$ cat src/rtl/sub_share_arbiter.sv
// Round-robin arbiter that time-shares one external combinational subtractor
// among N_REQ requesters; one operation every three cycles, one-hot response.
module sub_share_arbiter #(
    parameter int N_REQ = 4,
    parameter int WIDTH = 10
) (
    input  logic                     clk,
    input  logic                     rst_n,
    input  logic [N_REQ-1:0]         req_valid,
    input  logic [N_REQ*WIDTH-1:0]   req_a,
    input  logic [N_REQ*WIDTH-1:0]   req_b,
    output logic [N_REQ-1:0]         req_ready,
    output logic [WIDTH-1:0]         sub_a,
    output logic [WIDTH-1:0]         sub_b,
    input  logic [WIDTH-1:0]         sub_d,
    output logic [N_REQ-1:0]         rsp_valid,
    output logic [WIDTH-1:0]         rsp_diff,
    output logic                     rsp_zero,
    output logic                     busy
);

    localparam int PW = (N_REQ > 1) ? $clog2(N_REQ) : 1;

    typedef enum logic [1:0] {
        IDLE = 2'd0,
        EXEC = 2'd1,
        DONE = 2'd2
    } state_t;

    state_t            state_reg, state_next;
    logic [PW-1:0]     ptr_reg;
    logic [PW-1:0]     owner_reg;
    logic [WIDTH-1:0]  a_reg, b_reg, diff_reg;
    logic              zero_reg;

    logic              grant_found;
    logic [PW-1:0]     grant_idx;
    logic [PW:0]       scan_sum;
    logic [PW-1:0]     scan_idx;
    logic [N_REQ-1:0]  grant_onehot;
    logic [N_REQ-1:0]  owner_onehot;
    logic [WIDTH-1:0]  a_arr [N_REQ];
    logic [WIDTH-1:0]  b_arr [N_REQ];

    generate
        for (genvar gi = 0; gi < N_REQ; gi++) begin : g_port
            assign a_arr[gi]        = req_a[gi*WIDTH +: WIDTH];
            assign b_arr[gi]        = req_b[gi*WIDTH +: WIDTH];
            assign grant_onehot[gi] = grant_found && (grant_idx == PW'(gi));
            assign owner_onehot[gi] = (owner_reg == PW'(gi));
        end
    endgenerate

    // Scan from the far end back toward ptr so the nearest valid requester wins.
    always_comb begin
        grant_found = 1'b0;
        grant_idx   = '0;
        scan_sum    = '0;
        scan_idx    = '0;
        for (int k = N_REQ - 1; k >= 0; k--) begin
            scan_sum = {1'b0, ptr_reg} + (PW+1)'(k);
            if (scan_sum >= (PW+1)'(N_REQ))
                scan_sum = scan_sum - (PW+1)'(N_REQ);
            scan_idx = scan_sum[PW-1:0];
            if (req_valid[scan_idx]) begin
                grant_found = 1'b1;
                grant_idx   = scan_idx;
            end
        end
    end

    always_ff @(posedge clk or negedge rst_n) begin
        if (!rst_n)
            state_reg <= IDLE;
        else
            state_reg <= state_next;
    end

    always_comb begin
        state_next = state_reg;
        case (state_reg)
            IDLE:    if (grant_found) state_next = EXEC;
            EXEC:    state_next = DONE;
            DONE:    state_next = IDLE;
            default: state_next = IDLE;
        endcase
    end

    // req_ready is gated by rst_n so nothing is offered while reset is held.
    always_comb begin
        req_ready = '0;
        sub_a     = '0;
        sub_b     = '0;
        rsp_valid = '0;
        busy      = 1'b0;
        case (state_reg)
            IDLE: begin
                if (rst_n)
                    req_ready = grant_onehot;
            end
            EXEC: begin
                sub_a = a_reg;
                sub_b = b_reg;
                busy  = 1'b1;
            end
            DONE: begin
                rsp_valid = owner_onehot;
                busy      = 1'b1;
            end
            default: ;
        endcase
    end

    always_ff @(posedge clk or negedge rst_n) begin
        if (!rst_n) begin
            ptr_reg   <= '0;
            owner_reg <= '0;
            a_reg     <= '0;
            b_reg     <= '0;
            diff_reg  <= '0;
            zero_reg  <= 1'b0;
        end else begin
            case (state_reg)
                IDLE: begin
                    if (grant_found) begin
                        owner_reg <= grant_idx;
                        a_reg     <= a_arr[grant_idx];
                        b_reg     <= b_arr[grant_idx];
                    end
                end
                EXEC: begin
                    diff_reg <= sub_d;
                    zero_reg <= (sub_d == '0);
                end
                DONE: begin
                    ptr_reg <= (owner_reg == PW'(N_REQ - 1)) ? '0 : owner_reg + 1'b1;
                end
                default: ;
            endcase
        end
    end

    assign rsp_diff = diff_reg;
    assign rsp_zero = zero_reg;

endmodule

$ cat config.mk
export PLATFORM = ihp-sg13g2
export DESIGN_NAME = sub_share_arbiter
export DESIGN_NICKNAME = d
export VERILOG_FILES = /design/src/rtl/sub_share_arbiter.sv
export SDC_FILE = /design/constraint.sdc
export NUM_CORES = 1
export LEC_CHECK = 0
export BUFFER_PORTS_ARGS = -buffer_cell sg13g2_buf_2
export CORE_MARGIN = 20
export CORE_UTILIZATION = 53
export DETAILED_ROUTE_END_ITERATION = 7
export PLACE_DENSITY = 0.88
export SKIP_LAST_GASP = 1
export SLEW_MARGIN = 20
export SYNTH_ARGS = -nofsm -noshare
export SYNTH_HDL_FRONTEND = slang
export SYNTH_SLANG_ARGS = --single-unit
$ cat constraint.sdc
create_clock -name clk -period 3.5 [get_ports clk]
set_clock_uncertainty 0.05 [all_clocks]
set_input_delay 0.35 -clock clk [delete_from_list [all_inputs] [get_ports clk]]
set_output_delay 0.35 -clock clk [all_outputs]
set_load 0.005 [all_outputs]
==> results of run 1 <==
## power by group through the flow
| stage | Sequential, mW | Clock [mW] | Combinational, mW |
|---|---|---|---|
| 2_1_floorplan | 0.914 | 0 | 0.667 |
| 3_3_place_gp | 0.919 | 0 | 0.962 |
| 3_5_place_dp | 0.928 | 0 | 0.987 |
| 4_1_cts | 0.922 | 0.199 | 0.992 |
| 5_1_grt | 0.934 | 0.212 | 1.09 |
| 6_report | 0.923 | 0.196 | 0.996 |
## worst max-delay path, cell delays in order
cell and delay (ns):
buf_2 0.06, buf_1 0.13, or2_1 0.14, a221oi_1 0.47, nor2b_1 0.20, buf_2 0.10
## synthesized netlist by cell type
| master | instances | share of area [%] |
|---|---|---|
| a21oi_1 | 56 | 11 |
| dfrbpq_1 | 37 | 39 |
| nor2_1 | 36 | 5.6 |
| mux2_1 | 30 | 12 |
| a21o_1 | 22 | 6.0 |
| and2_1 | 21 | 4.1 |
| buf_1 | 18 | 2.8 |
| nand2b_1 | 17 | 3.3 |
| o21ai_1 | 17 | 3.3 |
| nand2_1 | 16 | 2.5 |
| nor2b_1 | 16 | 3.1 |
| inv_1 | 9 | 1.1 |
| nor3_1 | 6 | 1.2 |
| or2_1 | 4 | 0.78 |
| a221oi_1 | 3 | 0.93 |
| buf_8 | 3 | 1.5 |
| nor4_1 | 3 | 0.70 |
| buf_4 | 2 | 0.62 |
| a22oi_1 | 1 | 0.23 |
| and3_1 | 1 | 0.27 |
| nand4_1 | 1 | 0.23 |
| xor2_1 | 1 | 0.31 |
## metal layers
metal	track usage [%]	up-vias	routed length, µm
Metal5	0	-	10
Metal2	24.5	1327	6370
Metal3	15.6	113	5990
Metal1	-	1434	-
Metal4	0.107	2	532
## cell families after synthesis
family                 count (synthesis)  synth area share, %
multiplexers                          30                 11.7
flip-flops                            37                 38.9
AND/OR/NAND/NOR                      121                 21.8
buffers and inverters                 32                 5.99
AO/OA/AOI/OAI                         99                 21.4
XOR/XNOR                               1                0.311
## path summary, 6_finish.rpt
kind                           endpoint  slack [ns]  cells past startpoint
hold reg to reg                rsp_zero        0.26                      2
min in group asynchronous   rsp_diff[7]        0.35                      1
hold / removal                 rsp_zero        0.26                      2
max in group asynchronous    ptr_reg[0]        2.44                      3
setup / recovery           req_ready[1]        1.64                      6
setup reg to reg               b_reg[2]        1.72                      6
## final cells by class
class	instances	share of cell area [%]
Multi-Input combinational cell	251	42.5
Sequential cell	37	30.0
Timing Repair Buffer	168	24.2
Clock buffer	9	2.16
Inverter	9	0.811
Clock inverter	3	0.270
## cell usage in the layout (no fill, tap or decap), drive strengths merged
| master | count |
|---|---|
| and2 | 21 |
| nand2b | 17 |
| nand4 | 1 |
| o21ai | 17 |
| nor2b | 16 |
| xor2 | 1 |
| a21o | 22 |
| a21oi | 56 |
| a22oi | 1 |
| buf | 177 |
| inv | 12 |
| nor4 | 3 |
| mux2 | 30 |
| nand2 | 16 |
| nor3 | 6 |
| and3 | 1 |
| a221oi | 3 |
| nor2 | 36 |
| or2 | 4 |
| dfrbpq | 37 |
==> impl_results.md, run 1 <==
- Lkg Pwr: around 190 nW
- Initial antenna violation count: 0
- Clock sinks: 37
- Vias per inst: 6.03
- YS warnings: 1
- Reg2reg start: ptr_reg[1]
- Largest net degree at the start of global routing: 9
- CP Data Arrival Time: around 1.5 ns
- Slew HR: slightly above 70%
- Worst Max-Slew Pin Slew: 0.687 ns
- Post-synthesis instance area: 4660 µm²
- I/O pins: 136
- RSZ-0062 raised after global routing: no
- TritonCTS Buffers: 9
- Grt ovf: 0
- Max VDD drop: 4.54 mV
- Post-CTS resize count: 0
- Final hold viol count: 0
- Worst skew pair latency: approximately 0.22 ns
- Vias in the first global route: approximately 2800
- Clk root buf: buf_4
- Critical Setup Path Class: in -> out
- Clock power frac: 9.2%
- FMAX: roughly 540 MHz
- TritonRoute pass-1 iters: 4
- Detailed Route WL: 12900 µm
- Setup Viol. Count Final: 0
- Fin cells: 477
- Fraction of layout cells with a size suffix above 1: 30.2%
- Routed via count: 2876
- 1st-iter DRT viols: 163
- Worst hold slack: about 0.26 ns
- Req. time, crit path: 3.10 ns
- Global-route wire length before repair: 18900 µm
- Gate power share: 47.1%
- Final period util: a little over half
- Post-CTS Hold Buffers: 0
- Number of H-tree levels: 3
- CP startpoint kind: input pin
- CTS tree: done
- Multi-input logic area: 2570 µm²
- Max-cap violations: 0
- Gpl congestion: 0.598
- NetSw: 0.669 mW
- Well Taps: 0
- Max-fanout violation count: 0
- Reg area: 1810 µm²
- Internal: 1.45 mW
- Design Area, Final: between 6000 and 7000 µm²
- Fin util: slightly above 70%
- Pwr Total: approximately 2.1 mW
- Area post-placement: 5890 µm²
- Worst Hold Class: reg -> reg
- Antenna diodes: 0
- Hold_sp: rsp_zero
- Flop pwr share: 43.6%
- Max-slew violation count: 0
- Post-synthesis sequential area ratio: just under 40%
- CP max FO: 8
- WL/cell: 27.0 µm
- Initial core utilization: 54.9%
- Post-route setup slack: roughly 1.6 ns
- Die W: 134 µm
- Post-Syn Nets: ~420
- Total Routing Usage GR: 9.78%
- Clock buffer depth: 2
- Critical Path Start: req_valid[0]
- Post-Place Setup Slack: 1.50 ns
- Inst Count DP: 465
- Tmin final: 1.86 ns
- Mapped Avg Cell Area: 14.6 µm²
- PortBufs: about 140
- Row cnt: 24
- Synth Register Bits: 37
- Die H: 134 µm
- PD cells: 350 nW/µm²
- Outcome: completed
- Count of mapped cells out of synthesis: 320
- Postcts setup bufs: 0
- DP HPWL: 10800 µm
- Clock slew at reported path FFs: 0.04 ns
- Die area: 17900 µm²
- FILL cells: between 400 and 500
- CP Capture Type: output port
- Post-route ant nets: 0
- Core area: 8490 µm²
- DRC viols: 0
- TNS Setup: 0 ns
- Area Growth Syn to Fin: 29.6%
- Sw Ratio: 31.6%
- Layout Nets: 572
- Post-synthesis cell type count: 22
Note: power is estimated with default switching activity, not from simulation.
==> run 2: changes to the inputs <==
--- a/config.mk
+++ b/config.mk
@@ -5,11 +5,12 @@
 export SDC_FILE = /design/constraint.sdc
 export NUM_CORES = 1
 export LEC_CHECK = 0
+export ABC_AREA = 1
 export BUFFER_PORTS_ARGS = -buffer_cell sg13g2_buf_2
 export CORE_MARGIN = 20
-export CORE_UTILIZATION = 53
+export CORE_UTILIZATION = 45
 export DETAILED_ROUTE_END_ITERATION = 7
-export PLACE_DENSITY = 0.88
+export PLACE_DENSITY = 0.79
 export SKIP_LAST_GASP = 1
 export SLEW_MARGIN = 20
 export SYNTH_ARGS = -nofsm -noshare
==> constraint.sdc (replaced) <==
create_clock -name clk -period 1.7 [get_ports clk]
set_clock_uncertainty 0.05 [all_clocks]
set_input_delay 0.17 -clock clk [delete_from_list [all_inputs] [get_ports clk]]
set_output_delay 0.17 -clock clk [all_outputs]
set_load 0.005 [all_outputs]
==> impl_results.md, run 2 <==
- Outcome: completed (unchanged)
- Max VDD drop: 14.3 mV (was 4.54 mV)
- Reg2reg start: ptr_reg[0] (was ptr_reg[1])
- CP max FO: 6 (was 8)
- Vias in the first global route: 2982 (was 2827)
- Mapped Avg Cell Area: 13.2 µm² (was 14.6 µm²)
- DP HPWL: 10800 µm (about the same)
- Post-synthesis cell type count: 27 (was 22)
- Fin util: 61.6% (was 71.2%)
- Metal2 wire length: 6670 µm (was 6370 µm)
- Die W: 143 µm (was 134 µm)
- Lkg Pwr: 274 nW (was 195 nW)
- YS warnings: 1 (unchanged)
- GRT Max-Usage Layer: Metal2 (unchanged)
- Req. time, crit path: 1.48 ns (was 3.10 ns)
- Most common cell after layout, fill and taps aside: buf_2 (unchanged)
- Tmin final: about 1.6 ns
- Synth Flop Type: dfrbpq_1 (unchanged)
- FILL cells: 568 (was 412)
- Multi-input logic area: 2420 µm² (was 2570 µm²)
- Clk root buf: buf_4 (unchanged)
- Count of mapped cells out of synthesis: 362 (was 320)
- WL/cell: 24.1 µm (was 27.0 µm)
- Pwr Total: 5.18 mW (was 2.11 mW)
- Synth top area share: 38.1% (was 38.9%)
- Die area: 20400 µm² (was 17900 µm²)
- Reg2Reg Setup Slack: 0.14 ns (was 1.72 ns)
- Vias per inst: 5.48 (was 6.03)
- Metal4 wirelength from detailed routing: 527 µm (was 532 µm)
- Detailed Route WL: 12900 µm (about the same)
- CP Capture Type: output port (unchanged)
- Fraction of layout cells with a size suffix above 1: 34.8% (was 30.2%)
- 1st-iter DRT viols: 218 (was 163)
- Most frequent cells in the layout: buf_2, nand3_1, nand2_1 (was buf_2, a21oi_1, dfrbpq_1)
- Count leader, synth: nand3_1 (was a21oi_1)
- Critical Path Start: ptr_reg[0] (was req_valid[0])
- Metal2 usage: 22.0% (was 24.5%)
- CTS tree: done (unchanged)
- Row cnt: 26 (was 24)
- Grt ovf: 0 (unchanged)
- PortBufs: 135 (unchanged)
- Final period util: roughly 93%
- Synth area leader: dfrbpq_1 (unchanged)
- Well Taps: 0 (unchanged)
- Post-synth top cells: nand3_1, nand2_1, nor2b_1 (was a21oi_1, dfrbpq_1, nor2_1)
- Final hold viol count: 0 (unchanged)
- GR Metal3 Demand/Resource: 13.6% (was 15.6%)
- Initial antenna violation count: 0 (unchanged)
- Clock sinks: 37 (unchanged)
- Die H: 143 µm (was 134 µm)
- Largest net degree at the start of global routing: 9 (unchanged)
- FF-to-FF End: b_reg[3] (was b_reg[2])
- Gpl congestion: 0.586 (was 0.598)
- Number of H-tree levels: 3 (unchanged)
- Clock slew at reported path FFs: 0.04 ns (about the same)
- Slew HR: 87.7% (was 72.6%)
- Reg area: 1810 µm² (about the same)
- Metal4 usage: 0.0929% (was 0.107%)
- Post-route ant nets: 0 (unchanged)
- TritonCTS Buffers: 9 (unchanged)
- Worst Hold Class: in -> reg (was reg -> reg)
- PD cells: 837 nW/µm² (was 350 nW/µm²)
- Post-synthesis instance area: 4760 µm² (was 4660 µm²)
- Post-route setup slack: 0.119 ns (was 1.64 ns)
- R2R cell count: 13 (was 6)
- TritonRoute pass-1 iters: 4 (unchanged)
- CP startpoint kind: register (was input pin)
- Post-Syn Nets: 458 (was 416)
- FMAX: about 630 MHz
- Critical Setup Path Class: reg -> out (was in -> out)
- Max-fanout violation count: 0 (unchanged)
- TNS Setup: 0 ns (unchanged)
- Worst skew pair latency: 0.22 ns (about the same)
- Post-synthesis sequential area ratio: 38.1% (was 38.9%)
- Area Growth Syn to Fin: 30.0% (was 29.6%)
- DRC viols: 0 (unchanged)
- I/O pins: 136 (unchanged)
- Synth Register Bits: 37 (unchanged)
- Total Routing Usage GR: 8.65% (was 9.78%)
- Setup Viol. Count Final: 0 (unchanged)
- Clock buffer depth: 2 (unchanged)
- Critical Path End: req_ready[2] (was req_ready[1])
- Post-Place Setup Slack: 0.0197 ns (was 1.50 ns)
- Top cells by area, synth: dfrbpq_1, nand3_1, nand2_1 (was dfrbpq_1, mux2_1, a21oi_1)
- Max-slew violation count: 0 (unchanged)
- Global-route wire length before repair: 19300 µm (was 18900 µm)
- Layout Nets: 629 (was 572)
- Max-cap violations: 0 (unchanged)
- Worst Max-Slew Pin Slew: 0.310 ns (was 0.687 ns)
- Routed via count: 2925 (was 2876)
- Antenna diodes: 0 (unchanged)
- Post-CTS Hold Buffers: 0 (unchanged)
- WL Metal3: 5690 µm (was 5990 µm)
- Core area: 10000 µm² (was 8490 µm²)
- Initial core utilization: 47.4% (was 54.9%)
- CP Data Arrival Time: 1.36 ns (was 1.46 ns)
-- run 2: worst max-delay path, cell delays in order, from the launching register on --
cell,delay (ns)
dfrbpq_2,0.22
buf_1,0.10
xor2_1,0.13
nand2_2,0.08
nand2_2,0.05
nand2_2,0.04
nand3_1,0.05
nand2_2,0.06
buf_2,0.11
buf_2,0.11
nor3_1,0.10
buf_2,0.11
-- run 2: where the power goes --
part / switching, mW / internal (mW)
Sequential: 0.105 / 1.80
Clock: 0.204 / 0.199
Combinational: 1.58 / 1.29
-- run 2: cell families after synthesis --
family | count (synthesis) | share of synthesized area, %
compound gates | 21 | 4.38
xor+xnor | 2 | 0.610
buf+inv | 58 | 11.2
flops | 37 | 38.1
mux | 8 | 3.05
simple gates | 236 | 42.7
-- run 2: worst min-delay path by stage --
stage	depth (start not counted)	end	start	slack [ns]
after floorplan	0	a_reg[0]	rst_n	0.22
after global placement	2	rsp_zero	rsp_zero	0.24
after detailed placement	2	rsp_diff[7]	rsp_diff[7]	0.25
after CTS	3	rsp_diff[7]	sub_d[7]	0.07
after global routing	3	rsp_diff[7]	sub_d[7]	0.06
final	3	rsp_diff[7]	sub_d[7]	0.08
-- run 2: final cells by class --
class / instances / share of cell area, %
clock inverter: 3 / 0.264
clock buffer: 9 / 2.11
inverter: 37 / 3.31
timing repair buffer: 181 / 25.9
multi-input combinational: 267 / 39.1
sequential: 37 / 29.3
-- run 2: per-stage QoR --
stage                     instances  area [µm²]  hold slack [ns]
final                           534        6190           0.0791
after global routing            534        6190           0.0594
after CTS                       529        6130           0.0676
after detailed placement        513        5950            0.245
after global placement          513        5950            0.236
after floorplan                 362        4760            0.217
-- run 2: timing repair --
action                                  in CTS  in global routing
resized for setup                            2                  8
pin swaps                                    1                  0
gates cloned                                 0                  0
endpoints found under the setup margin       5                 24
setup buffers                                4                  5
-- run 2: per-layer routing --
metal	part of all wire [%]	vias up
Metal1	-	1525
Metal2	52	1327
Metal3	44	73
Metal4	4.1	0
Metal5	0	-
==> run 3: changes to the inputs <==
--- a/config.mk
+++ b/config.mk
@@ -8,9 +8,9 @@
 export ABC_AREA = 1
 export BUFFER_PORTS_ARGS = -buffer_cell sg13g2_buf_2
 export CORE_MARGIN = 20
-export CORE_UTILIZATION = 45
+export CORE_UTILIZATION = 25
 export DETAILED_ROUTE_END_ITERATION = 7
-export PLACE_DENSITY = 0.79
+export GPL_TIMING_DRIVEN = 0
 export SKIP_LAST_GASP = 1
 export SLEW_MARGIN = 20
 export SYNTH_ARGS = -nofsm -noshare
==> impl_results.md, run 3 (synthesized netlist as in run 2, its figures left out) <==
- Well Taps: 0 (unchanged)
- Pwr Total: 6.45 mW (was 5.18 mW)
- Number of H-tree levels: 3 (unchanged)
- Die H: 178 µm (was 143 µm)
- Row cnt: 35 (was 26)
- Gate power share: 64.0% (was 55.5%)
- Area post-placement: 6170 µm² (was 5950 µm²)
- Worst Hold Class: in -> reg (unchanged)
- Most frequent cells in the layout: buf_2, nand3_1, nand2_1 (unchanged)
- Metal2 wire length: 8270 µm (was 6670 µm)
- Clock power frac: 6.6% (was 7.8%)
- 1st-iter DRT viols: 116 (was 218)
- Clock buffer depth: 2 (unchanged)
- DRC viols: 0 (unchanged)
- Largest net degree at the start of global routing: 9 (unchanged)
- Initial antenna violation count: 0 (unchanged)
- Clock slew at reported path FFs: 0.04 ns (about the same)
- Initial core utilization: 26.1% (was 47.4%)
- Most common cell after layout, fill and taps aside: buf_2 (unchanged)
- Global-route wire length before repair: 23400 µm (was 19300 µm)
- Antenna diodes: 0 (unchanged)
- Final hold viol count: 0 (unchanged)
- PortBufs: 135 (unchanged)
- Internal: 4.16 mW (was 3.29 mW)
- Fraction of layout cells with a size suffix above 1: 38.7% (was 34.8%)
- Req. time, crit path: 1.48 ns (about the same)
- Post-route ant nets: 0 (unchanged)
- CP max FO: 8 (was 6)
- Vias in the first global route: 3201 (was 2982)
- DP HPWL: 13400 µm (was 10800 µm)
- I/O pins: 136 (unchanged)
- Die area: 31700 µm² (was 20400 µm²)
- Area Growth Syn to Fin: 42.6% (was 30.0%)
- Critical Setup Path Class: reg -> out (unchanged)
- Multi-input logic area: 2470 µm² (was 2420 µm²)
- Post-route setup slack: -0.111 ns (was 0.119 ns)
- CP Data Arrival Time: 1.59 ns (was 1.36 ns)
- Metal4 wirelength from detailed routing: 500 µm (was 527 µm)
- TritonRoute pass-1 iters: 4 (unchanged)
- Gpl congestion: 0.591 (was 0.586)
- Clock sinks: 37 (unchanged)
- Design Area, Final: 6790 µm² (was 6190 µm²)
- Vias per inst: 5.45 (was 5.48)
- Grt ovf: 0 (unchanged)
- CP startpoint kind: register (unchanged)
- Max-cap violations: 0 (unchanged)
- Tmin final: 1.81 ns (was 1.58 ns)
- CTS tree: done (unchanged)
- Post-CTS Hold Buffers: 0 (unchanged)
- NetSw: 2.30 mW (was 1.89 mW)
- Max-slew violation count: 0 (unchanged)
- Detailed Route WL: 16100 µm (was 12900 µm)
- Lkg Pwr: 752 nW (was 274 nW)
- Setup Viol. Count Final: 23 (was 0)
- Final period util: 107% (was 93.0%)
- Die W: 178 µm (was 143 µm)
- Sw Ratio: 35.6% (was 36.4%)
- Max-fanout violation count: 0 (unchanged)
- Clk root buf: buf_4 (unchanged)
- Slew HR: 89.7% (was 87.7%)
- Core area: 18200 µm² (was 10000 µm²)
- Reg area: 1810 µm² (unchanged)
- Worst Max-Slew Pin Slew: 0.258 ns (was 0.310 ns)
- Routed via count: 2998 (was 2925)
- WL Metal3: 7350 µm (was 5690 µm)
- Worst skew pair latency: 0.23 ns (was 0.22 ns)
- TritonCTS Buffers: 9 (unchanged)
- Outcome: finished, violations left (was completed)
- FILL cells: 1240 (was 568)
- Max VDD drop: 16.9 mV (was 14.3 mV)
- RSZ-0062 raised after global routing: yes
- PD cells: 950 nW/µm² (was 837 nW/µm²)
- Total Routing Usage GR: 6.88% (was 8.65%)
- Fin cells: 550 (was 534)
- Inst Count DP: 522 (was 513)
- FMAX: 552 MHz (was 632 MHz)
- WL/cell: 29.3 µm (was 24.1 µm)
- Layout Nets: 645 (was 629)
- Flop pwr share: 29.4% (was 36.7%)
- CP Capture Type: output port (unchanged)
- Failing checks: negative setup slack
## run 3: changes by cell type in the layout (fill, tap and decap cells not counted), sizes merged
cell,change
buf,+16
## run 3: path summary, 6_finish.rpt
kind | startpoint | end | cells after the start | slack (ns)
min in group asynchronous | rst_n | state_reg[1] | 2 | 0.28
max in group asynchronous | rst_n | a_reg[0] | 3 | 0.99
worst min register to register | rsp_zero | rsp_zero | 2 | 0.25
worst max-delay path | ptr_reg[0] | req_ready[2] | 16 | -0.11
worst min-delay path | sub_d[4] | rsp_diff[4] | 3 | 0.08
worst max register to register | ptr_reg[0] | a_reg[9] | 19 | -0.06
## run 3: stage by stage
stage / hold slack, ns / worst slack [ns] / utilization (%) / setup TNS [ns]
floorplan: 0.217 / 0.356 / - / 0
global placement: 0.229 / 0.196 / 32.8 / 0
detailed placement: 0.232 / -0.429 / 33.8 / -7.33
CTS: 0.0638 / -0.144 / 35.9 / -0.740
global route: 0.0612 / -0.231 / 37.3 / -4.11
finish: 0.0778 / -0.111 / 37.3 / -1.13
## run 3: power by group through the flow
stage	clock, mW	combinational [mW]	sequential [mW]
6_report	0.426	4.13	1.90
3_5_place_dp	0	3.32	1.91
2_1_floorplan	0	2.13	1.89
5_1_grt	0.467	4.51	1.92
4_1_cts	0.437	3.68	1.90
3_3_place_gp	0	3.06	1.90
## run 3: repair_timing
action | CTS | global route
setup buffers | 9 | 10
pin swaps | 1 | 4
endpoints found under the hold margin | 0 | 0
gates resized for setup | 29 | 27
endpoints found under the setup margin | 26 | 38
## run 3: worst max-delay path, cell delays in order, from the launching register on
cell and delay [ns]:
dfrbpq_2 0.21, buf_16 0.08, buf_16 0.07, nand2_1 0.04, nand2_2 0.07, nand2_2 0.05
nand2_2 0.05, nand2_2 0.03, nand3_1 0.17, nand2_2 0.09, buf_4 0.10, buf_8 0.07
buf_16 0.07, buf_16 0.07, buf_16 0.07, nor3_2 0.03, buf_2 0.09
## run 3: layer usage
layer   track usage, %  share of wire, %  vias to the layer above
Metal1               -                 -                     1559
Metal2            16.9                51                     1375
Metal3            11.2                46                       64
Metal4          0.0144               3.1                        0
Metal5               0                 0                        -
## run 3: final cells by class
class / instances / share of cell area (%)
Sequential cell: 37 / 26.7
Timing Repair Buffer: 178 / 27.0
Multi-Input combinational cell: 267 / 36.3
Buffer: 19 / 4.78
Clock buffer: 9 / 1.92
Clock inverter: 3 / 0.241
Inverter: 37 / 3.05
